`src/rtl/alu_arbiter.sv`:
```
// ---------------------------------------------------------------------------
// alu_arbiter
//
// Shares one combinational datapath ALU between two requesters. Each
// requester offers an operation on a valid/ready request channel and
// collects the result on a valid/ready response channel. At most one request
// is granted per cycle, round-robin. The granted operands drive the ALU in
// the same cycle, and the ALU result is captured into that requester's
// response register at the clock edge.
//
// Handshake rule (both channels, both requesters): a transfer happens on a
// rising edge where valid and ready are both 1. Ready never depends on the
// same channel's valid. A producer holds its payload stable while valid is 1
// and ready is 0.
//
// Parameters
//   DATA_WIDTH    operand/result width; must match the ALU instance
//
// Ports
//   clk           single clock, all state updates on the rising edge
//   rst_n         synchronous active-low reset
//   reqN_valid    requester N presents an operation            (N = 0,1)
//   reqN_ready    requester N's operation is accepted this cycle
//   reqN_op1/op2  operands
//   reqN_ctrl     ALU control code, passed through unchecked
//   respN_valid   response register N holds a result
//   respN_ready   requester N consumes the response
//   respN_out     captured ALU result
//   respN_eq      captured ALU EQ flag
//   alu_op1/op2   operands to the ALU
//   alu_ctrl      control code to the ALU (3'b111 when idle)
//   alu_out       ALU result (combinational)
//   alu_eq        ALU EQ flag (combinational)
//   prio          round-robin state: the requester favoured on a tie
// ---------------------------------------------------------------------------
module alu_arbiter #(
   parameter int DATA_WIDTH = 32
) (
   input  logic                  clk,
   input  logic                  rst_n,

   input  logic                  req0_valid,
   output logic                  req0_ready,
   input  logic [DATA_WIDTH-1:0] req0_op1,
   input  logic [DATA_WIDTH-1:0] req0_op2,
   input  logic [2:0]            req0_ctrl,

   input  logic                  req1_valid,
   output logic                  req1_ready,
   input  logic [DATA_WIDTH-1:0] req1_op1,
   input  logic [DATA_WIDTH-1:0] req1_op2,
   input  logic [2:0]            req1_ctrl,

   output logic                  resp0_valid,
   input  logic                  resp0_ready,
   output logic [DATA_WIDTH-1:0] resp0_out,
   output logic                  resp0_eq,

   output logic                  resp1_valid,
   input  logic                  resp1_ready,
   output logic [DATA_WIDTH-1:0] resp1_out,
   output logic                  resp1_eq,

   output logic [DATA_WIDTH-1:0] alu_op1,
   output logic [DATA_WIDTH-1:0] alu_op2,
   output logic [2:0]            alu_ctrl,
   input  logic [DATA_WIDTH-1:0] alu_out,
   input  logic                  alu_eq,

   output logic                  prio
);

   // Control code driven onto the ALU when nothing is granted. The ALU
   // returns 0 for it, so an idle ALU produces no switching result.
   localparam logic [2:0] CTRL_IDLE = 3'b111;

   logic slot0_free;
   logic slot1_free;
   logic acc0;
   logic acc1;

   // A response slot can take a new result if it is empty, or if its current
   // result is being consumed in this same cycle (drain and refill).
   assign slot0_free = !resp0_valid || resp0_ready;
   assign slot1_free = !resp1_valid || resp1_ready;

   // A requester is ready when its slot is free and it either holds priority
   // or the other requester cannot compete this cycle. When both requesters
   // are valid with free slots, exactly one of them is ready. Readiness is
   // forced low during reset so nothing is accepted while state is cleared.
   assign req0_ready = rst_n && slot0_free &&
                       (!prio || !(req1_valid && slot1_free));
   assign req1_ready = rst_n && slot1_free &&
                       ( prio || !(req0_valid && slot0_free));

   assign acc0 = req0_valid && req0_ready;
   assign acc1 = req1_valid && req1_ready;

   // Operand steering: the granted requester drives the ALU directly.
   always_comb begin
      alu_op1  = '0;
      alu_op2  = '0;
      alu_ctrl = CTRL_IDLE;
      if (acc0) begin
         alu_op1  = req0_op1;
         alu_op2  = req0_op2;
         alu_ctrl = req0_ctrl;
      end else if (acc1) begin
         alu_op1  = req1_op1;
         alu_op2  = req1_op2;
         alu_ctrl = req1_ctrl;
      end
   end

   // Response registers and round-robin priority.
   always_ff @(posedge clk) begin
      if (!rst_n) begin
         resp0_valid <= 1'b0;
         resp0_out   <= '0;
         resp0_eq    <= 1'b0;
         resp1_valid <= 1'b0;
         resp1_out   <= '0;
         resp1_eq    <= 1'b0;
         prio        <= 1'b0;
      end else begin
         // Slot 0: load on accept, otherwise empty when consumed. The data
         // fields keep their last value once the response has been taken.
         if (acc0) begin
            resp0_valid <= 1'b1;
            resp0_out   <= alu_out;
            resp0_eq    <= alu_eq;
         end else if (resp0_ready) begin
            resp0_valid <= 1'b0;
         end

         if (acc1) begin
            resp1_valid <= 1'b1;
            resp1_out   <= alu_out;
            resp1_eq    <= alu_eq;
         end else if (resp1_ready) begin
            resp1_valid <= 1'b0;
         end

         // After a grant the other requester is favoured next time.
         if (acc0) begin
            prio <= 1'b1;
         end else if (acc1) begin
            prio <= 1'b0;
         end
      end
   end

endmodule

```
`config.mk`:
```
export PLATFORM = ihp-sg13g2
export DESIGN_NAME = alu_arbiter
export DESIGN_NICKNAME = d
export VERILOG_FILES = /design/src/rtl/alu_arbiter.sv
export SDC_FILE = /design/constraint.sdc
export NUM_CORES = 1
export LEC_CHECK = 0
export BUFFER_PORTS_ARGS = -buffer_cell sg13g2_buf_4
export CAP_MARGIN = 10
export CORE_MARGIN = 24
export CORE_UTILIZATION = 44
export CTS_BUF_LIST = sg13g2_buf_4
export DETAILED_ROUTE_END_ITERATION = 12
export HOLD_SLACK_MARGIN = 0.02
export PLACE_DENSITY = 0.83
export SLEW_MARGIN = 20
export SYNTH_ARGS = -nofsm -noshare
export SYNTH_HDL_FRONTEND = slang
export SYNTH_SLANG_ARGS = --single-unit
```
`constraint.sdc`:
```
create_clock -name clk -period 1.7 [get_ports clk]
set_clock_uncertainty 0.15 [all_clocks]
set_input_delay 0.34 -clock clk [delete_from_list [all_inputs] [get_ports clk]]
set_output_delay 0.34 -clock clk [all_outputs]
set_load 0.005 [all_outputs]
```
`ihp-sg13g2_excerpts/config.mk`:
```
# Some lines of ihp-sg13g2/config.mk
# A value set with ?= is a default, which the design's own settings replace.
export DONT_USE_CELLS += \
sg13g2_lgcp_1 \
sg13g2_sighold \
sg13g2_slgcp_1 \
sg13g2_dfrbp_2
export IO_PLACER_V ?= Metal2
export IO_PLACER_H ?= Metal3
export MIN_ROUTING_LAYER    ?= Metal2
export MAX_ROUTING_LAYER    ?= Metal5
```
`ihp-sg13g2_excerpts/tech.lef`:
```
# Some lines of ihp-sg13g2/lef/sg13g2_tech.lef
LAYER Metal1
  TYPE ROUTING ;
  DIRECTION HORIZONTAL ;
  PITCH 0.42 ;
  WIDTH 0.16 ;
END Metal1
LAYER Metal2
  TYPE ROUTING ;
  DIRECTION VERTICAL ;
  PITCH 0.48 ;
  WIDTH 0.20 ;
END Metal2
LAYER Metal3
  TYPE ROUTING ;
  DIRECTION HORIZONTAL ;
  PITCH 0.42 ;
  WIDTH 0.20 ;
END Metal3
LAYER Metal4
  TYPE ROUTING ;
  DIRECTION VERTICAL ;
  PITCH 0.48 ;
  WIDTH 0.20 ;
END Metal4
LAYER Metal5
  TYPE ROUTING ;
  DIRECTION HORIZONTAL ;
  PITCH 0.42 ;
  WIDTH 0.20 ;
END Metal5
# Some lines of ihp-sg13g2/lef/sg13g2_stdcell.lef
SITE CoreSite
  CLASS CORE ;
  SIZE 0.48 BY 3.78 ;
END CoreSite
```
`ihp-sg13g2_excerpts/setRC.tcl`:
```
# Some lines of ihp-sg13g2/setRC.tcl
# Resistance in kohm and capacitance in pF, per um of wire. Final timing uses extracted values instead.
set_layer_rc -layer Metal2 -resistance 2.53519E-03 -capacitance 1.69121E-04
set_layer_rc -layer Metal3 -resistance 1.54329E-03 -capacitance 1.82832E-04
set_layer_rc -layer Metal4 -resistance 6.31424E-04 -capacitance 1.66454E-04
set_layer_rc -layer Metal5 -resistance 6.84051E-04 -capacitance 8.57431E-05
set_wire_rc -signal -resistance 2.07259E-03 -capacitance 1.73072E-04
set_wire_rc -clock -resistance 2.48603E-03 -capacitance 1.44812E-04
```
`ihp-sg13g2_excerpts/cells.lib`:
```
/* Excerpt of the cell library that the flow read, with its values unchanged. Cells: for some kinds
   of gate, the type with the most total area after synthesis of run 1. It also covers part of the
   worst setup path after synthesis of run 1. Some of that path's arcs have their delay table, with
   only the index points near the path's slews and loads. Where several tables fit an arc's edges,
   the slowest sets its delay; tables that set no delay on this path are left out. Everything else
   is left out. */
/* ihp-sg13g2/lib/sg13g2_stdcell_typ_1p20V_25C.lib */
library (sg13g2_stdcell_typ_1p20V_25C) {
  delay_model : table_lookup;
  capacitive_load_unit (1,pf);
  leakage_power_unit : "1pW";
  time_unit : "1ns";
  voltage_unit : "1V";
  nom_temperature : 25;
  nom_voltage : 1.2;
  operating_conditions (sg13g2_stdcell_typ_1p20V_25C) {
    process : 1;
    temperature : 25;
    voltage : 1.2;
  }
  lu_table_template (TIMING_DELAY_7x7ds1) {
    variable_1 : input_net_transition;
    variable_2 : total_output_net_capacitance;
  }
  cell (sg13g2_a22oi_1) {
    area : 10.8486;
    cell_leakage_power : 138.865;
    pin (Y) {
      direction : "output";
      function : "!((A1*A2)+(B1*B2))";
      timing () {
        related_pin : "A2";
        timing_sense : negative_unate;
        timing_type : combinational;
        when : "(A1 * B1)";
        cell_fall (TIMING_DELAY_7x7ds1) {
          index_1 ("0.0186, 0.0966, 0.174");
          index_2 ("0.001, 0.0234, 0.039");
          values ( \
            "0.0483823, 0.143352, 0.207556", \
            "0.0785711, 0.180684, 0.24529", \
            "0.0991092, 0.213344, 0.280313" \
          );
        }
      }
    }
    pin (A1) {
      direction : "input";
      capacitance : 0.00310361;
      rise_capacitance : 0.00308057;
      fall_capacitance : 0.00312665;
    }
    pin (A2) {
      direction : "input";
      capacitance : 0.00309569;
      rise_capacitance : 0.00314706;
      fall_capacitance : 0.00304433;
    }
    pin (B1) {
      direction : "input";
      capacitance : 0.00303787;
      rise_capacitance : 0.00317505;
      fall_capacitance : 0.0029007;
    }
    pin (B2) {
      direction : "input";
      capacitance : 0.00301539;
      rise_capacitance : 0.00307879;
      fall_capacitance : 0.002952;
    }
  }
  cell (sg13g2_buf_16) {
    area : 45.36;
    pin (X) {
      direction : "output";
      function : "A";
      timing () {
        related_pin : "A";
        timing_sense : positive_unate;
        timing_type : combinational;
        cell_rise (TIMING_DELAY_7x7ds1) {
          index_1 ("0.0186, 0.0966, 0.174");
          index_2 ("0.001, 0.3744, 0.624");
          values ( \
            "0.0559696, 0.129942, 0.174003", \
            "0.09361, 0.168776, 0.212744", \
            "0.118026, 0.195208, 0.238981" \
          );
        }
      }
    }
    pin (A) {
      direction : "input";
      capacitance : 0.0170499;
      rise_capacitance : 0.0173358;
      fall_capacitance : 0.016764;
    }
  }
  cell (sg13g2_buf_8) {
    area : 23.5872;
    pin (X) {
      direction : "output";
      function : "A";
      timing () {
        related_pin : "A";
        timing_sense : positive_unate;
        timing_type : combinational;
        cell_rise (TIMING_DELAY_7x7ds1) {
          index_1 ("0.0186, 0.0966, 0.174, 0.3294");
          index_2 ("0.001, 0.1872");
          values ( \
            "0.0558704, 0.128711", \
            "0.0936785, 0.167695", \
            "0.118276, 0.194256", \
            "0.153844, 0.234287" \
          );
        }
      }
    }
    pin (A) {
      direction : "input";
      capacitance : 0.00856578;
      rise_capacitance : 0.00870885;
      fall_capacitance : 0.00842272;
    }
  }
  cell (sg13g2_dfrbpq_1) {
    area : 48.9888;
    cell_leakage_power : 510.516;
    pin (Q) {
      direction : "output";
      function : "IQ";
    }
    pin (CLK) {
      direction : "input";
      capacitance : 0.00276968;
      rise_capacitance : 0.00296935;
      fall_capacitance : 0.00253673;
    }
    pin (D) {
      direction : "input";
      capacitance : 0.00141962;
      rise_capacitance : 0.00140953;
      fall_capacitance : 0.00142972;
    }
    pin (RESET_B) {
      direction : "input";
      capacitance : 0.00508666;
      rise_capacitance : 0.00509659;
      fall_capacitance : 0.00507838;
    }
    ff (IQ,IQN) {
      clear : "RESET_B'";
      clocked_on : "CLK";
      next_state : "D";
    }
  }
  cell (sg13g2_nand2_1) {
    area : 7.2576;
    cell_leakage_power : 81.2456;
    pin (Y) {
      direction : "output";
      function : "!(A*B)";
    }
    pin (A) {
      direction : "input";
      capacitance : 0.00288593;
      rise_capacitance : 0.00292764;
      fall_capacitance : 0.00284422;
    }
    pin (B) {
      direction : "input";
      capacitance : 0.00297812;
      rise_capacitance : 0.00309603;
      fall_capacitance : 0.0028602;
    }
  }
  cell (sg13g2_nand2b_2) {
    area : 14.5152;
    pin (Y) {
      direction : "output";
      function : "!(!A_N*B)";
      timing () {
        related_pin : "A_N";
        timing_sense : positive_unate;
        timing_type : combinational;
        cell_fall (TIMING_DELAY_7x7ds1) {
          index_1 ("0.0186, 0.0966");
          index_2 ("0.001, 0.0468, 0.078");
          values ( \
            "0.0842136, 0.188233, 0.254974", \
            "0.122387, 0.226631, 0.293458" \
          );
        }
      }
    }
    pin (A_N) {
      direction : "input";
      capacitance : 0.00219968;
      rise_capacitance : 0.00223209;
      fall_capacitance : 0.00216728;
    }
    pin (B) {
      direction : "input";
      capacitance : 0.00561566;
      rise_capacitance : 0.00570838;
      fall_capacitance : 0.00552294;
    }
  }
  cell (sg13g2_o21ai_1) {
    area : 9.072;
    cell_leakage_power : 126.64;
    pin (Y) {
      direction : "output";
      function : "!((A1+A2)*B1)";
    }
    pin (A1) {
      direction : "input";
      capacitance : 0.00337155;
      rise_capacitance : 0.00346418;
      fall_capacitance : 0.00327892;
    }
    pin (A2) {
      direction : "input";
      capacitance : 0.0033406;
      rise_capacitance : 0.00352754;
      fall_capacitance : 0.00315366;
    }
    pin (B1) {
      direction : "input";
      capacitance : 0.00320963;
      rise_capacitance : 0.00329962;
      fall_capacitance : 0.00311964;
    }
  }
}
```
# [After elaboration in Yosys (flattened, before gate mapping)]
# Index checks and enable logic that the tools add are counted.
[totals] output_inout_bits=138 inputBits=173 ram_bits=0 regBits=69 latch_bits=0 n_memories=0 mem_bits_ro=0 word_cells=39
[classes] n_lt_le_gt_ge=0 n_addsub=0 div_mod_pow=0 reduce_logical=20 bitwise=0 shift=0 n_eq_ne=0 muxes=12 multipliers=0
[op_table] cell="two-way mux 32 bit" count=4
[op_table] cell="logical AND 1 bit" count=8
[op_table] cell="two-way mux 1 bit" count=6
[op_table] cell="two-way mux 3 bit" count=2
[op_table] cell="nonzero test 2 bit" count=3
[op_table] cell="logical NOT 1 bit" count=5
[op_table] cell="logical OR 1 bit" count=4

# [Depth between registers and ports, before layout]
# Gate-level depths: netlist of run 1.
[depth] ltp_word=9 depth_mapped=8

# [Worst setup path after synthesis of run 1]
# Ideal clock, no wire load.
[synth_timing] path_type="in2out" start="in resp0_ready" end="out alu_ctrl[0]" path_slack_ns=0.192 t_required_ns=1.210 path_stages=6 t_arrival_ns=1.018 n_path_buf=3 cell_sequence="nand2b_2 a221oi_1 buf_8 buf_16 buf_8 a22oi_1"
[synth_between] elab_chain_cells=8
[synth_rtl] item="from (decl)" line_no="55" source="input logic resp0_ready,"
[synth_rtl] item="logical OR 1 bit (*)" line_no="84" source="assign slot0_free = !resp0_valid || resp0_ready;"
[synth_rtl] item="logical AND 1 bit" line_no="94" source="( prio || !(req0_valid && slot0_free));"
[synth_rtl] item="logical NOT 1 bit" line_no="94"
[synth_rtl] item="logical OR 1 bit" line_no="94"
[synth_rtl] item="logical AND 1 bit" line_no="93" source="assign req1_ready = rst_n && slot1_free &&"
[synth_rtl] item="logical AND 1 bit" line_no="97" source="assign acc1 = req1_valid && req1_ready;"
[synth_rtl] item="two-way mux 3 bit" line_no="108" source="end else if (acc1) begin"
[synth_rtl] item="two-way mux 3 bit (*)" line_no="104" source="if (acc0) begin"
[synth_rtl] item="to (decl)" line_no="66" source="output logic [2:0] alu_ctrl,"
# Mark *: on every way between the ends. The rest lies on a longest branch, timed or not.

# [Worst setup path after layout of run 1]
[layout_timing] start="reg resp1_valid" end="out alu_op2[10]"
[layout_between] elab_chain_cells=8
[layout_rtl] item="from (decl)" line_no="59" source="output logic resp1_valid,"
[layout_rtl] item="from (signal assigned)" line_no="121" source="resp1_valid <= 1'b0;"
[layout_rtl] item="from (signal assigned)" line_no="137" source="resp1_valid <= 1'b1;"
[layout_rtl] item="from (signal assigned)" line_no="141" source="resp1_valid <= 1'b0;"
[layout_rtl] item="logical NOT 1 bit (*)" line_no="85" source="assign slot1_free = !resp1_valid || resp1_ready;"
[layout_rtl] item="logical OR 1 bit (*)" line_no="85"
[layout_rtl] item="logical AND 1 bit" line_no="92" source="(!prio || !(req1_valid && slot1_free));"
[layout_rtl] item="logical NOT 1 bit" line_no="92"
[layout_rtl] item="logical OR 1 bit" line_no="92"
[layout_rtl] item="logical AND 1 bit" line_no="91" source="assign req0_ready = rst_n && slot0_free &&"
[layout_rtl] item="logical AND 1 bit" line_no="96" source="assign acc0 = req0_valid && req0_ready;"
[layout_rtl] item="two-way mux 32 bit (*)" line_no="104"
[layout_rtl] item="to (decl)" line_no="65" source="output logic [DATA_WIDTH-1:0] alu_op2,"
# Marked as above.

# [Cells and area after synthesis of run 1, for the excerpt's cell types]
[synth_cell_usage] lib_cell="dfrbpq_1" count=69 area_um2=3380.2
[synth_cell_usage] lib_cell="nand2_1" count=116 area_um2=841.9
[synth_cell_usage] lib_cell="a22oi_1" count=67 area_um2=726.9
[synth_cell_usage] lib_cell="o21ai_1" count=68 area_um2=616.9
[synth_cell_usage] lib_cell="buf_8" count=20 area_um2=471.7
[synth_cell_usage] lib_cell="buf_16" count=3 area_um2=136.1
[synth_cell_usage] lib_cell="nand2b_2" count=1 area_um2=14.5
[synth_cell_usage] lib_cell="other types (12)" count=120 area_um2=863.7
[synth_cell_usage] lib_cell="total" count=464 area_um2=7051.9

# [Cell delays on the worst setup path before layout of run 1]
# Ideal clock, no wire load.
[synth_path_start] path_type="in2out" port_arrival_ns=0.3400
[synth_arcs] lib_cell="nand2b_2" arc="A_N->Y" edge_in_out="fall->fall" input_transition_ns=0.0000 fanout=5 load_cap_pF=0.0143 cell_delay_ns=0.1053
[synth_arcs] lib_cell="a221oi_1" arc="B1->Y" edge_in_out="fall->rise" input_transition_ns=0.0620 fanout=1 load_cap_pF=0.0087 cell_delay_ns=0.1800
[synth_arcs] lib_cell="buf_8" arc="A->X" edge_in_out="rise->rise" input_transition_ns=0.1773 fanout=9 load_cap_pF=0.0870 cell_delay_ns=0.1542
[synth_arcs] lib_cell="buf_16" arc="A->X" edge_in_out="rise->rise" input_transition_ns=0.0612 fanout=10 load_cap_pF=0.0765 cell_delay_ns=0.0916
[synth_arcs] lib_cell="buf_8" arc="A->X" edge_in_out="rise->rise" input_transition_ns=0.0346 fanout=10 load_cap_pF=0.0337 cell_delay_ns=0.0764
[synth_arcs] lib_cell="a22oi_1" arc="A2->Y" edge_in_out="rise->fall" input_transition_ns=0.0308 fanout=1 load_cap_pF=0.0050 cell_delay_ns=0.0703
[synth_path_end] t_arrival_ns=1.0178 t_required_ns=1.2100 path_slack_ns=0.1922

==> results of run 1 <==
[per-stage QoR]
stage | total power, uW | hold slack, ns
after floorplan | 2698 | 0.1293
after global placement | 3264 | 0.1350
after detailed placement | 3291 | 0.1392
after CTS | 4113 | 0.05429
after global routing | 4325 | 0.04052
final | 4166 | 0.06473
[state kept, by name (all words and copies together) (netlist names)]
name,cells
resp0_out,32
resp1_eq,1
resp0_valid,1
resp1_valid,1
prio,1
resp1_out,32
resp0_eq,1
[critical path: stages, from the launching register on]
cell	delay (ns)
sg13g2_dfrbpq_2	0.21
sg13g2_nand2b_1	0.08
sg13g2_a221oi_1	0.18
sg13g2_buf_2	0.17
sg13g2_buf_8	0.12
sg13g2_buf_16	0.08
sg13g2_a22oi_1	0.07
sg13g2_inv_1	0.05
sg13g2_buf_4	0.09
[power breakdown]
part	internal, uW	switching (uW)
Clock	383	386
Combinational	611	396
Sequential	2340	45.5
[what timing repair did]
item,in CTS,in global routing
setup endpoints to repair,67,84
setup buffers,16,8
hold buffers,0,0
pin swaps,12,30
resized for setup,45,29
hold endpoints to repair,0,0
[path summary, 6_finish.rpt]
path | startpoint | endpoint | slack (ns) | cells after the start
worst min register to register | resp1_out[26] | resp1_out[26] | 0.15 | 2
worst min-delay path | alu_out[18] | resp1_out[18] | 0.06 | 3
worst max-delay path | resp1_valid | alu_op2[10] | -0.13 | 8
worst max register to register | resp1_valid | resp1_out[27] | 0.12 | 10
[Yosys cell counts]
master / instances
sg13g2_o21ai_1: 68
sg13g2_and3_1: 1
sg13g2_nand2b_1: 1
sg13g2_buf_2: 8
sg13g2_dfrbpq_1: 69
sg13g2_buf_8: 20
sg13g2_inv_1: 74
sg13g2_nand2b_2: 1
sg13g2_tiehi: 1
sg13g2_buf_16: 3
sg13g2_and2_1: 1
sg13g2_nand2_2: 20
sg13g2_a221oi_1: 3
sg13g2_nand4_1: 1
sg13g2_a22oi_1: 67
sg13g2_nor2b_1: 2
sg13g2_nand2_1: 116
sg13g2_a21oi_1: 1
sg13g2_buf_1: 7
[layer usage]
| layer | GRT usage (%) | vias to the layer above | routed length (um) |
|---|---|---|---|
| Metal1 | - | 2411 | - |
| Metal2 | 28.03 | 2261 | 13620 |
| Metal3 | 23.11 | 244 | 15530 |
| Metal4 | 0.05794 | 4 | 1397 |
| Metal5 | 0 | - | 15 |
[cell families (layout without fill, tap and decap cells)]
kind of cell           count (synthesis)  after routing
buffers and inverters                112            499
other                                  1             69
AO/OA/AOI/OAI                        139            139
AND/OR/NAND/NOR                      143            143
flip-flops                            69             69
[cell type report]
cell class                 instances  area, um2
clock buffer                      17      246.8
sequential                        69       3386
tie                               69      500.8
inverter                          74      410.1
timing repair buffer             397       5886
clock inverter                    11      59.88
fill                             486       2244
multi-input combinational        282       2537
==> reports/qor.json, run 1 <==
{
  "floorplanning": {
    "ios": 311,
    "num_rows": 32,
    "design.core.area_um2": 15270,
    "floorplan.die.height_um": 174.6,
    "floorplan.initialDensity_pct": 46.20,
    "die_area_um2": 30490,
    "tap_cells": 0,
    "dieWidth_um": 174.6
  },
  "synthesis": {
    "synth_simple_gate_area_share_pct": 16.08,
    "main_combinational_cell_family_by_area_after_synthesis": "compound AO/OA/AOI/OAI gates",
    "synthDominantAreaCellType": "sg13g2_dfrbpq_1",
    "synth.ff_latch_count": 69,
    "synth_xor_xnor_area_share_pct": 0,
    "yosys_warnings": 1,
    "yosysUniqueCellTypes": 19,
    "synth_seq_area_share_pct": 47.93,
    "synth_top_cell_area_share_pct": 47.93,
    "syn_inst": 464,
    "leading_post_synthesis_cells_by_cell_area": "sg13g2_dfrbpq_1, sg13g2_nand2_1, sg13g2_a22oi_1, sg13g2_o21ai_1, sg13g2_buf_8",
    "muxShareOfSynthArea_pct": 0,
    "synth_area_um2": 7054,
    "post_synth.cell_area_avg_um2": 15.20,
    "synth_compound_gate_area_share_pct": 19.80
  },
  "finish": {
    "syn_to_final_growth_pct": 84.65,
    "finish.utilization_pct": 85.30,
    "layout_common_cells": "sg13g2_buf_4, sg13g2_nand2_1, sg13g2_inv_1, sg13g2_tiehi, sg13g2_o21ai_1",
    "fin_nets": 1083,
    "layout_commonest_cell": "sg13g2_buf_4",
    "post_route_cells_drive_above_1_share_pct": 42.98,
    "finalInstanceArea_um2": 13030,
    "post_layout_nonfiller_instances": 919,
    "diodes": 0
  },
  "global_route": {
    "initial_antenna_violation_count": 0,
    "via_count_of_the_first_global_routing_pass": 5002,
    "grt_first_pass_wirelength_um": 41390,
    "grt_start_max_net_pins": 17,
    "globalRouteTotalUtil_pct": 12.69,
    "grt_overflow_total": 0
  },
  "timing": {
    "drv_slew": 0,
    "max_freq_mhz": 547.8,
    "fanout_violations": 1,
    "post-route-worst-setup-slack_ns": -0.1255,
    "period_minus_slack_ns": 1.826,
    "fin_tns_setup_ns": -5.340,
    "tightest_slew_ns": 0.1760,
    "slew_headroom_pct": 92.98,
    "timing.final.crit_share_pct": 107.4,
    "grt_setup_unrepaired": "yes",
    "number_of_hold_violations_in_the_final_report": 0,
    "number_of_setup_violations_in_the_final_report": 66
  },
  "placed_design": {
    "placedCellCount": 874,
    "dp_hpwl_um": 25630,
    "port_buffers": 310,
    "final_replace_weighted_congestion": 0.7497,
    "dpl-instance-area_um2": 11990,
    "place_worst_setup_slack_ns": -0.1379
  },
  "detailed_routing": {
    "mean_number_of_vias_per_cell": 5.354,
    "detail_route.wl_per_cell_um": 33.25,
    "post-route-drc-count": 0,
    "antenna_violating_nets_post_route": 0,
    "drtPass1Iterations": 5,
    "routed-via-count": 4920,
    "finalWirelength_um": 30560,
    "initialDrtViolationCount": 330
  },
  "cts": {
    "cts.reportedPaths.clkPinSlew_ns": 0.05,
    "clk-insertion-delay-late_ns": 0.27,
    "numClockSinks": 69,
    "buffers_from_clock_root_to_sink_at_most": 2,
    "cts.htree.levels": 4,
    "root_buffer": "sg13g2_buf_4",
    "numCtsBuffers": 17,
    "tritoncts": "built"
  },
  "min_path": {
    "holdCritPathClass": "input port to register"
  },
  "critical_path": {
    "timing.critical_path.arrival_ns": 1.34,
    "end_kind": "output pin",
    "worst_ep_required_time_ns": 1.21,
    "critical_path.max_fanout": 8,
    "timing_worst_setup_path_type": "register to output pin",
    "startpoint_type": "register"
  },
  "outcome": {
    "failed_checks": "fanout limit, setup timing",
    "outcome": "finished with violations"
  },
  "power": {
    "total_leakage_power_uw": 0.3054,
    "worst_ir_drop_vdd_mv": 11.69,
    "power-per-cell-area_nw_per_um2": 319.8
  },
  "job": {
    "max_cap_violations": 0
  }
}
Power figures use the tool's default switching activity.
==> inputs of run 2 (changes only) <==
--- a/config.mk
+++ b/config.mk
@@ -7,9 +7,10 @@
 export LEC_CHECK = 0
 export BUFFER_PORTS_ARGS = -buffer_cell sg13g2_buf_4
 export CAP_MARGIN = 10
-export CORE_MARGIN = 24
+export CORE_MARGIN = 25
 export CORE_UTILIZATION = 44
 export CTS_BUF_LIST = sg13g2_buf_4
+export CTS_CLUSTER_DIAMETER = 50
 export DETAILED_ROUTE_END_ITERATION = 12
 export HOLD_SLACK_MARGIN = 0.02
 export PLACE_DENSITY = 0.83
==> run 2 against run 1 <==
The flow still finishes with violations (fanout limit, setup timing). Routed wire length is 1.1% higher. Sequential power hardly changed. Via count is 2.3% higher. Clock power is 1% higher. First-iteration DRC count is 38% higher. Sequential share of layout area is 0.076 points higher. Worst hold slack worse by 0.0062 ns. Non-clock buffer count is 3 lower. Sequential cell count stayed put. Critical path type unchanged. Largest power group unchanged. Highest routed layer unchanged.
==> reports/qor.json, run 2 (same netlist as run 1, synthesis figures left out) <==
{
  "floorplanning": {
    "floorplan.die.height": {"value": 176.6, "unit": "um", "change": "+1.1%"},
    "dieWidth": {"value": 176.6, "unit": "um", "change": "+1.1%"},
    "num_rows": {"value": 33, "change": "+3.1%"},
    "ios": {"value": 311, "change": "unchanged"},
    "tap_cells": {"value": 0, "change": "unchanged"},
    "design.core.area": {"value": 15690, "unit": "um2", "change": "+2.7%"},
    "die_area": {"value": 31190, "unit": "um2", "change": "+2.3%"},
    "floorplan.initialDensity": {"value": 44.97, "unit": "%", "change": "-1.2 points"}
  },
  "timing": {
    "whs": {"value": 0.05853, "unit": "ns", "change": "-0.006205 ns"},
    "max_freq": {"value": 536.3, "unit": "MHz", "change": "-2.1%"},
    "drv_slew": {"value": 0, "change": "unchanged"},
    "timing.final.crit_share": {"value": 109.7, "unit": "%", "change": "+2.3 points"},
    "fanout_violations": {"value": 1, "change": "unchanged"},
    "grt_setup_unrepaired": "yes",
    "number_of_hold_violations_in_the_final_report": {"value": 0, "change": "unchanged"},
    "post-route-worst-setup-slack": {"value": -0.1646, "unit": "ns", "change": "-0.03909 ns"},
    "number_of_setup_violations_in_the_final_report": {"value": 67, "change": "+1.5%"},
    "tightest_slew": {"value": 0.1916, "unit": "ns", "change": "+0.01563 ns"},
    "period_minus_slack": {"value": 1.865, "unit": "ns", "change": "+0.03909 ns"},
    "slew_headroom": {"value": 92.36, "unit": "%", "change": "-0.62 points"}
  },
  "critical_path": {
    "critical_path.max_fanout": {"value": 8, "change": "unchanged"},
    "worst_ep_required_time": {"value": 1.21, "unit": "ns", "change": "about the same"},
    "cp_top_family": "buffers and inverters",
    "critical_path.cell_chain": "and2_2 > a221oi_1 > buf_2 > buf_4 > buf_8 > a22oi_1 > inv_1 > buf_8",
    "regToRegSetupSlack": {"value": 0.11, "unit": "ns", "change": "about the same"},
    "r2r-end": "resp1_out[28]",
    "startpoint_type": "register",
    "worst-path-stages": {"value": 8, "change": "unchanged"},
    "critPathSlowestCell": "sg13g2_dfrbpq_2",
    "timing.critical_path.arrival": {"value": 1.37, "unit": "ns", "change": "+0.03 ns"},
    "crit_path_max_incr_delay": {"value": 0.21, "unit": "ns", "change": "about the same"},
    "ff2ff_path_depth": {"value": 11, "change": "+1"},
    "setup.worst_path.end": "alu_op2[15]",
    "crit_top_cell": "sg13g2_buf_8",
    "worstSetupStartpoint": "prio",
    "critical_path_buf_inv_count": {"value": 5, "change": "unchanged"},
    "timing_worst_setup_path_type": "register to output pin",
    "end_kind": "output pin",
    "worst_r2r_startpoint": "resp1_valid"
  },
  "detailed_routing": {
    "drtPass1Iterations": {"value": 4, "change": "-1"},
    "finalWirelength": {"value": 30910, "unit": "um", "change": "+1.1%"},
    "detailroute.wirelength.metal4": {"value": 1585, "unit": "um", "change": "+13%"},
    "route.top_layer_used": "Metal5",
    "post-route-drc-count": {"value": 0, "change": "unchanged"},
    "detail_route.wl_per_cell": {"value": 33.75, "unit": "um", "change": "+1.5%"},
    "mean_number_of_vias_per_cell": {"value": 5.495, "change": "+2.6%"},
    "detail_route.wirelength.metal2": {"value": 13990, "unit": "um", "change": "+2.7%"},
    "routed-via-count": {"value": 5033, "change": "+2.3%"},
    "initialDrtViolationCount": {"value": 455, "change": "+38%"},
    "antenna_violating_nets_post_route": {"value": 0, "change": "unchanged"},
    "wl_metal3": {"value": 15270, "unit": "um", "change": "-1.7%"}
  },
  "cts": {
    "numCtsBuffers": {"value": 17, "change": "unchanged"},
    "tritoncts": "built",
    "cts.reportedPaths.clkPinSlew": {"value": 0.04, "unit": "ns", "change": "about the same"},
    "buffers_from_clock_root_to_sink_at_most": {"value": 2, "change": "unchanged"},
    "root_buffer": "sg13g2_buf_4",
    "cts.htree.levels": {"value": 4, "change": "unchanged"},
    "numClockSinks": {"value": 69, "change": "unchanged"},
    "clk-insertion-delay-late": {"value": 0.28, "unit": "ns", "change": "about the same"}
  },
  "power": {
    "total_leakage_power": {"value": 0.3272, "unit": "uW", "change": "+7.1%"},
    "sequentialPowerShare": {"value": 57.3, "unit": "%", "change": "about the same"},
    "internal_dissipation": {"value": 3336, "unit": "uW", "change": "about the same"},
    "power.total": {"value": 4177, "unit": "uW", "change": "+0.28%"},
    "worst_ir_drop_vdd": {"value": 7.589, "unit": "mV", "change": "-35%"},
    "clock_power_share": {"value": 18.7, "unit": "%", "change": "+0.2 points"},
    "switching_share": {"value": 20.14, "unit": "%", "change": "+0.27 points"},
    "power-per-cell-area": {"value": 321.6, "unit": "nW/um2", "change": "+0.57%"},
    "comb_power_share": {"value": 24.1, "unit": "%", "change": "about the same"},
    "switchingPower": {"value": 841.2, "unit": "uW", "change": "+1.7%"}
  },
  "finish": {
    "syn_to_final_growth_pct": 84.11,
    "post_route_cells_drive_above_1_share": {"value": 43.45, "unit": "%", "change": "+0.47 points"},
    "layout_commonest_cell": "sg13g2_buf_4",
    "layout_common_cells": "sg13g2_buf_4, sg13g2_nand2_1, sg13g2_inv_1, sg13g2_tiehi, sg13g2_o21ai_1",
    "post_layout_nonfiller_instances": {"value": 916, "change": "-0.33%"},
    "diodes": {"value": 0, "change": "unchanged"},
    "largest_registers": "resp0_out: 32 flops, resp1_out: 32 flops",
    "fin_nets": {"value": 1080, "change": "-0.28%"}
  },
  "global_route": {
    "globalRouteTotalUtil": {"value": 12.29, "unit": "%", "change": "-0.40 points"},
    "initial_antenna_violation_count": {"value": 0, "change": "unchanged"},
    "grt_start_max_net_pins": {"value": 17, "change": "unchanged"},
    "via_count_of_the_first_global_routing_pass": {"value": 4884, "change": "-2.4%"},
    "grt_overflow_total": {"value": 0, "change": "unchanged"},
    "grt_first_pass_wirelength": {"value": 40400, "unit": "um", "change": "-2.4%"}
  },
  "job": {
    "max_cap_violations": {"value": 0, "change": "unchanged"}
  },
  "outcome": {
    "failed_checks": "fanout limit, setup timing",
    "outcome": "finished with violations"
  },
  "placed_design": {
    "dp_hpwl": {"value": 24860, "unit": "um", "change": "-3.0%"},
    "final_replace_weighted_congestion": {"value": 0.7152, "change": "-4.6%"},
    "place_worst_setup_slack": {"value": -0.1288, "unit": "ns", "change": "+0.009085 ns"},
    "port_buffers": {"value": 310, "change": "unchanged"},
    "placedCellCount": {"value": 864, "change": "-1.1%"}
  },
  "min_path": {
    "holdCritPathClass": "input port to register"
  }
}
## run 2: what timing repair did
item,in CTS,in global routing
setup endpoints to repair,67,76
gates resized for setup,43,36
setup buffers,20,9
hold buffers,0,0
pin swaps,40,48
## run 2: worst min path at each step
stage	startpoint	end	slack, ns	cells past startpoint
after global routing	alu_out[11]	resp1_out[11]	0.02	3
final	alu_out[8]	resp1_out[8]	0.06	3
after global placement	resp0_out[8]	resp0_out[8]	0.13	2
after detailed placement	resp1_out[8]	resp1_out[8]	0.14	2
after CTS	alu_out[8]	resp1_out[8]	0.04	3
after floorplan	resp1_out[10]	resp1_out[10]	0.13	2
## run 2: cell type report
cell class                 instances  area (um2)
timing repair buffer             394        5844
clock inverter                    11       59.88
sequential                        69        3386
clock buffer                      17       246.8
inverter                          74       408.2
multi-input combinational        282        2542
tie                               69       500.8
fill                             559        2700
## run 2: stage by stage
stage	TNS [ns]	area (um2)	util, %
floorplan	0	7548	-
global placement	-0.4466	11900	75.83
detailed placement	-4.939	11900	75.83
CTS	-3.617	12630	80.51
global route	-12.81	12990	82.79
finish	-5.869	12990	82.79
## run 2: metal layers
layer	up-vias	track usage, %
Metal5	-	0
Metal4	4	0.4750
Metal3	250	21.74
Metal2	2365	27.56
Metal1	2414	-
## run 2: power by group through the flow
stage	registers, uW	logic [uW]	clock network (uW)
CTS	2390	920	799
global placement	2410	836	0
finish	2390	1010	779
detailed placement	2420	862	0
floorplan	2400	294	0
global route	2400	1070	875
## run 2: tightest hold or removal path, stage by stage
cell and delay [ns]:
sg13g2_buf_4 0.06, sg13g2_nand2_2 0.03, sg13g2_o21ai_1 0.03
==> inputs of run 3 (changes only) <==
--- a/config.mk
+++ b/config.mk
@@ -9,12 +9,10 @@
 export CAP_MARGIN = 10
 export CORE_MARGIN = 25
 export CORE_UTILIZATION = 44
-export CTS_BUF_LIST = sg13g2_buf_4
 export CTS_CLUSTER_DIAMETER = 50
 export DETAILED_ROUTE_END_ITERATION = 12
 export HOLD_SLACK_MARGIN = 0.02
 export PLACE_DENSITY = 0.83
-export SLEW_MARGIN = 20
 export SYNTH_ARGS = -nofsm -noshare
 export SYNTH_HDL_FRONTEND = slang
 export SYNTH_SLANG_ARGS = --single-unit
==> run 3 against run 2 <==
The flow still finishes with violations (fanout limit, setup timing). Combinational power increased by 7%. Critical path depth unchanged. Cell count increased by 2.9%. Global-route usage increased by 0.33 points. Critical path type unchanged.
==> reports/qor.json, run 3 (same netlist as run 1, synthesis figures left out) <==
{
  "detailed_routing": {
    "detailroute.wirelength.metal4": {"value": 1550, "unit": "um", "change": "-2.2%"},
    "initialDrtViolationCount": {"value": 347, "change": "-24%"},
    "finalWirelength": {"value": 32380, "unit": "um", "change": "+4.7%"},
    "antenna_violating_nets_post_route": {"value": 0, "change": "unchanged"},
    "routed-via-count": {"value": 5153, "change": "+2.4%"},
    "drtPass1Iterations": {"value": 4, "change": "unchanged"},
    "mean_number_of_vias_per_cell": {"value": 5.464, "change": "-0.55%"},
    "detail_route.wl_per_cell": {"value": 34.34, "unit": "um", "change": "+1.7%"},
    "wl_metal3": {"value": 15640, "unit": "um", "change": "+2.4%"},
    "post-route-drc-count": {"value": 0, "change": "unchanged"},
    "detail_route.wirelength.metal2": {"value": 15190, "unit": "um", "change": "+8.6%"}
  },
  "power": {
    "power-per-cell-area": {"value": 340.7, "unit": "nW/um2", "change": "+5.9%"},
    "worst_ir_drop_vdd": {"value": 10.29, "unit": "mV", "change": "+36%"},
    "total_leakage_power": {"value": 0.3100, "unit": "uW", "change": "-5.3%"}
  },
  "timing": {
    "post-route-worst-setup-slack": {"value": -0.2344, "unit": "ns", "change": "-0.06985 ns"},
    "number_of_setup_violations_in_the_final_report": {"value": 67, "change": "unchanged"},
    "slew_headroom": {"value": 92.20, "unit": "%", "change": "-0.15 points"},
    "number_of_hold_violations_in_the_final_report": {"value": 0, "change": "unchanged"},
    "drv_slew": {"value": 0, "change": "unchanged"},
    "tightest_slew": {"value": 0.1955, "unit": "ns", "change": "+0.003833 ns"},
    "period_minus_slack": {"value": 1.934, "unit": "ns", "change": "+0.06985 ns"},
    "max_freq": {"value": 516.9, "unit": "MHz", "change": "-3.6%"},
    "grt_setup_unrepaired": "yes",
    "fanout_violations": {"value": 1, "change": "unchanged"},
    "timing.final.crit_share": {"value": 113.8, "unit": "%", "change": "+4.1 points"}
  },
  "floorplanning": {
    "die_area": {"value": 31190, "unit": "um2", "change": "unchanged"},
    "tap_cells": {"value": 0, "change": "unchanged"},
    "floorplan.die.height": {"value": 176.6, "unit": "um", "change": "unchanged"},
    "floorplan.initialDensity": {"value": 44.97, "unit": "%", "change": "unchanged"},
    "num_rows": {"value": 33, "change": "unchanged"},
    "design.core.area": {"value": 15690, "unit": "um2", "change": "unchanged"},
    "dieWidth": {"value": 176.6, "unit": "um", "change": "unchanged"},
    "ios": {"value": 311, "change": "unchanged"}
  },
  "finish": {
    "fin_nets": {"value": 1107, "change": "+2.5%"},
    "diodes": {"value": 0, "change": "unchanged"},
    "multi_input_comb_area": {"value": 2542, "unit": "um2", "change": "unchanged"},
    "layout_common_cells": "sg13g2_buf_4, sg13g2_nand2_1, sg13g2_inv_1, sg13g2_tiehi, sg13g2_o21ai_1",
    "largest_registers": "resp0_out: 32 flops, resp1_out: 32 flops",
    "post_layout_nonfiller_instances": {"value": 943, "change": "+2.9%"},
    "num-fill-cells": {"value": 474, "change": "-15%"},
    "layout_commonest_cell": "sg13g2_buf_4",
    "post_route_cells_drive_above_1_share": {"value": 42.63, "unit": "%", "change": "-0.82 points"},
    "layout.area.seq": {"value": 3386, "unit": "um2", "change": "unchanged"},
    "syn_to_final_growth_pct": 93.96
  },
  "global_route": {
    "initial_antenna_violation_count": {"value": 0, "change": "unchanged"},
    "grt_first_pass_wirelength": {"value": 41670, "unit": "um", "change": "+3.2%"},
    "grt_overflow_total": {"value": 0, "change": "unchanged"},
    "grt_start_max_net_pins": {"value": 17, "change": "unchanged"},
    "globalRouteTotalUtil": {"value": 12.62, "unit": "%", "change": "+0.33 points"},
    "via_count_of_the_first_global_routing_pass": {"value": 4964, "change": "+1.6%"}
  },
  "placed_design": {
    "placedCellCount": {"value": 864, "change": "unchanged"},
    "dp_hpwl": {"value": 24860, "unit": "um", "change": "unchanged"},
    "final_replace_weighted_congestion": {"value": 0.7152, "change": "unchanged"},
    "place_worst_setup_slack": {"value": -0.1288, "unit": "ns", "change": "unchanged"},
    "port_buffers": {"value": 310, "change": "unchanged"}
  },
  "critical_path": {
    "timing_worst_setup_path_type": "register to output pin",
    "crit_path_max_incr_delay": {"value": 0.20, "unit": "ns", "change": "about the same"},
    "critical_path.max_fanout": {"value": 8, "change": "unchanged"},
    "critical_path.cell_chain": "and2_2 > a221oi_1 > buf_2 > buf_8 > buf_16 > a22oi_1 > inv_1 > buf_4",
    "timing.critical_path.arrival": {"value": 1.44, "unit": "ns", "change": "+0.07 ns"},
    "end_kind": "output pin",
    "startpoint_type": "register",
    "worst_ep_required_time": {"value": 1.21, "unit": "ns", "change": "about the same"},
    "critPathSlowestCell": "sg13g2_dfrbpq_2"
  },
  "cts": {
    "cts.reportedPaths.clkPinSlew": {"value": 0.03, "unit": "ns", "change": "about the same"},
    "cts.htree.levels": {"value": 4, "change": "unchanged"},
    "clk-insertion-delay-late": {"value": 0.32, "unit": "ns", "change": "+0.04 ns"},
    "numClockSinks": {"value": 69, "change": "unchanged"},
    "numCtsBuffers": {"value": 17, "change": "unchanged"},
    "buffers_from_clock_root_to_sink_at_most": {"value": 2, "change": "unchanged"},
    "tritoncts": "built",
    "root_buffer": "sg13g2_buf_4"
  },
  "min_path": {
    "holdCritPathClass": "input port to register"
  },
  "job": {
    "max_cap_violations": {"value": 0, "change": "unchanged"}
  },
  "outcome": {
    "outcome": "finished with violations",
    "failed_checks": "fanout limit, setup timing"
  }
}
-- run 3: final timing paths --
kind / start / to / slack (ns) / depth (start not counted)
worst max-delay path: prio / alu_op1[21] / -0.23 / 8
worst max register to register: prio / resp0_out[28] / 0.04 / 10
worst min register to register: resp1_out[21] / resp1_out[21] / 0.15 / 2
worst min-delay path: alu_out[0] / resp0_out[0] / 0.03 / 3
-- run 3: area by class of cell --
| class | count | area share, % |
|---|---|---|
| Timing Repair Buffer | 421 | 46.68 |
| Sequential cell | 69 | 24.74 |
| Multi-Input combinational cell | 282 | 18.58 |
| Tie cell | 69 | 3.660 |
| Inverter | 74 | 3.037 |
| Clock buffer | 17 | 2.864 |
| Clock inverter | 11 | 0.4376 |
-- run 3: metal layers --
metal   vias up  track usage (%)  share of wire [%]
Metal3      233            21.61                 48
Metal4        0           0.4750                4.8
Metal2     2454            29.25                 47
Metal1     2466                -                  -
Metal5        -                0                  0
-- run 3: power by group --
part           internal [uW]  total, uW  switching (uW)
Combinational            656       1080             419
Clock                    727       1190             460
Sequential              2350       2400            49.9
Total                   3730       4660             929
-- run 3: what timing repair did --
| item | 4_1_cts | 5_1_grt |
|---|---|---|
| pin swaps | 40 | 30 |
| gates resized for setup | 44 | 45 |
| endpoints found under the hold margin | 29 | 7 |
| setup buffers | 21 | 6 |
| hold buffers | 24 | 5 |
| endpoints found under the setup margin | 67 | 96 |
-- run 3: critical path: cells and delay by family (launching register included) --
kind	cells	cell delay (ns)
flip-flops	1	0.20
AO/OA/AOI/OAI	2	0.26
AND/OR/NAND/NOR	1	0.11
buffers and inverters	5	0.54
-- run 3: per-stage QoR --
stage | hold slack (ns) | utilization, % | area [um2] | power, uW | setup TNS (ns)
5_1_grt | 0.01362 | 87.22 | 13680 | 4819 | -17.10
4_1_cts | 0.02039 | 84.07 | 13190 | 4562 | -5.771
6_report | 0.03426 | 87.22 | 13680 | 4662 | -11.50
3_3_place_gp | 0.1343 | 75.83 | 11900 | 3246 | -0.4466
2_1_floorplan | 0.1293 | - | 7548 | 2698 | 0
3_5_place_dp | 0.1372 | 75.83 | 11900 | 3279 | -4.939
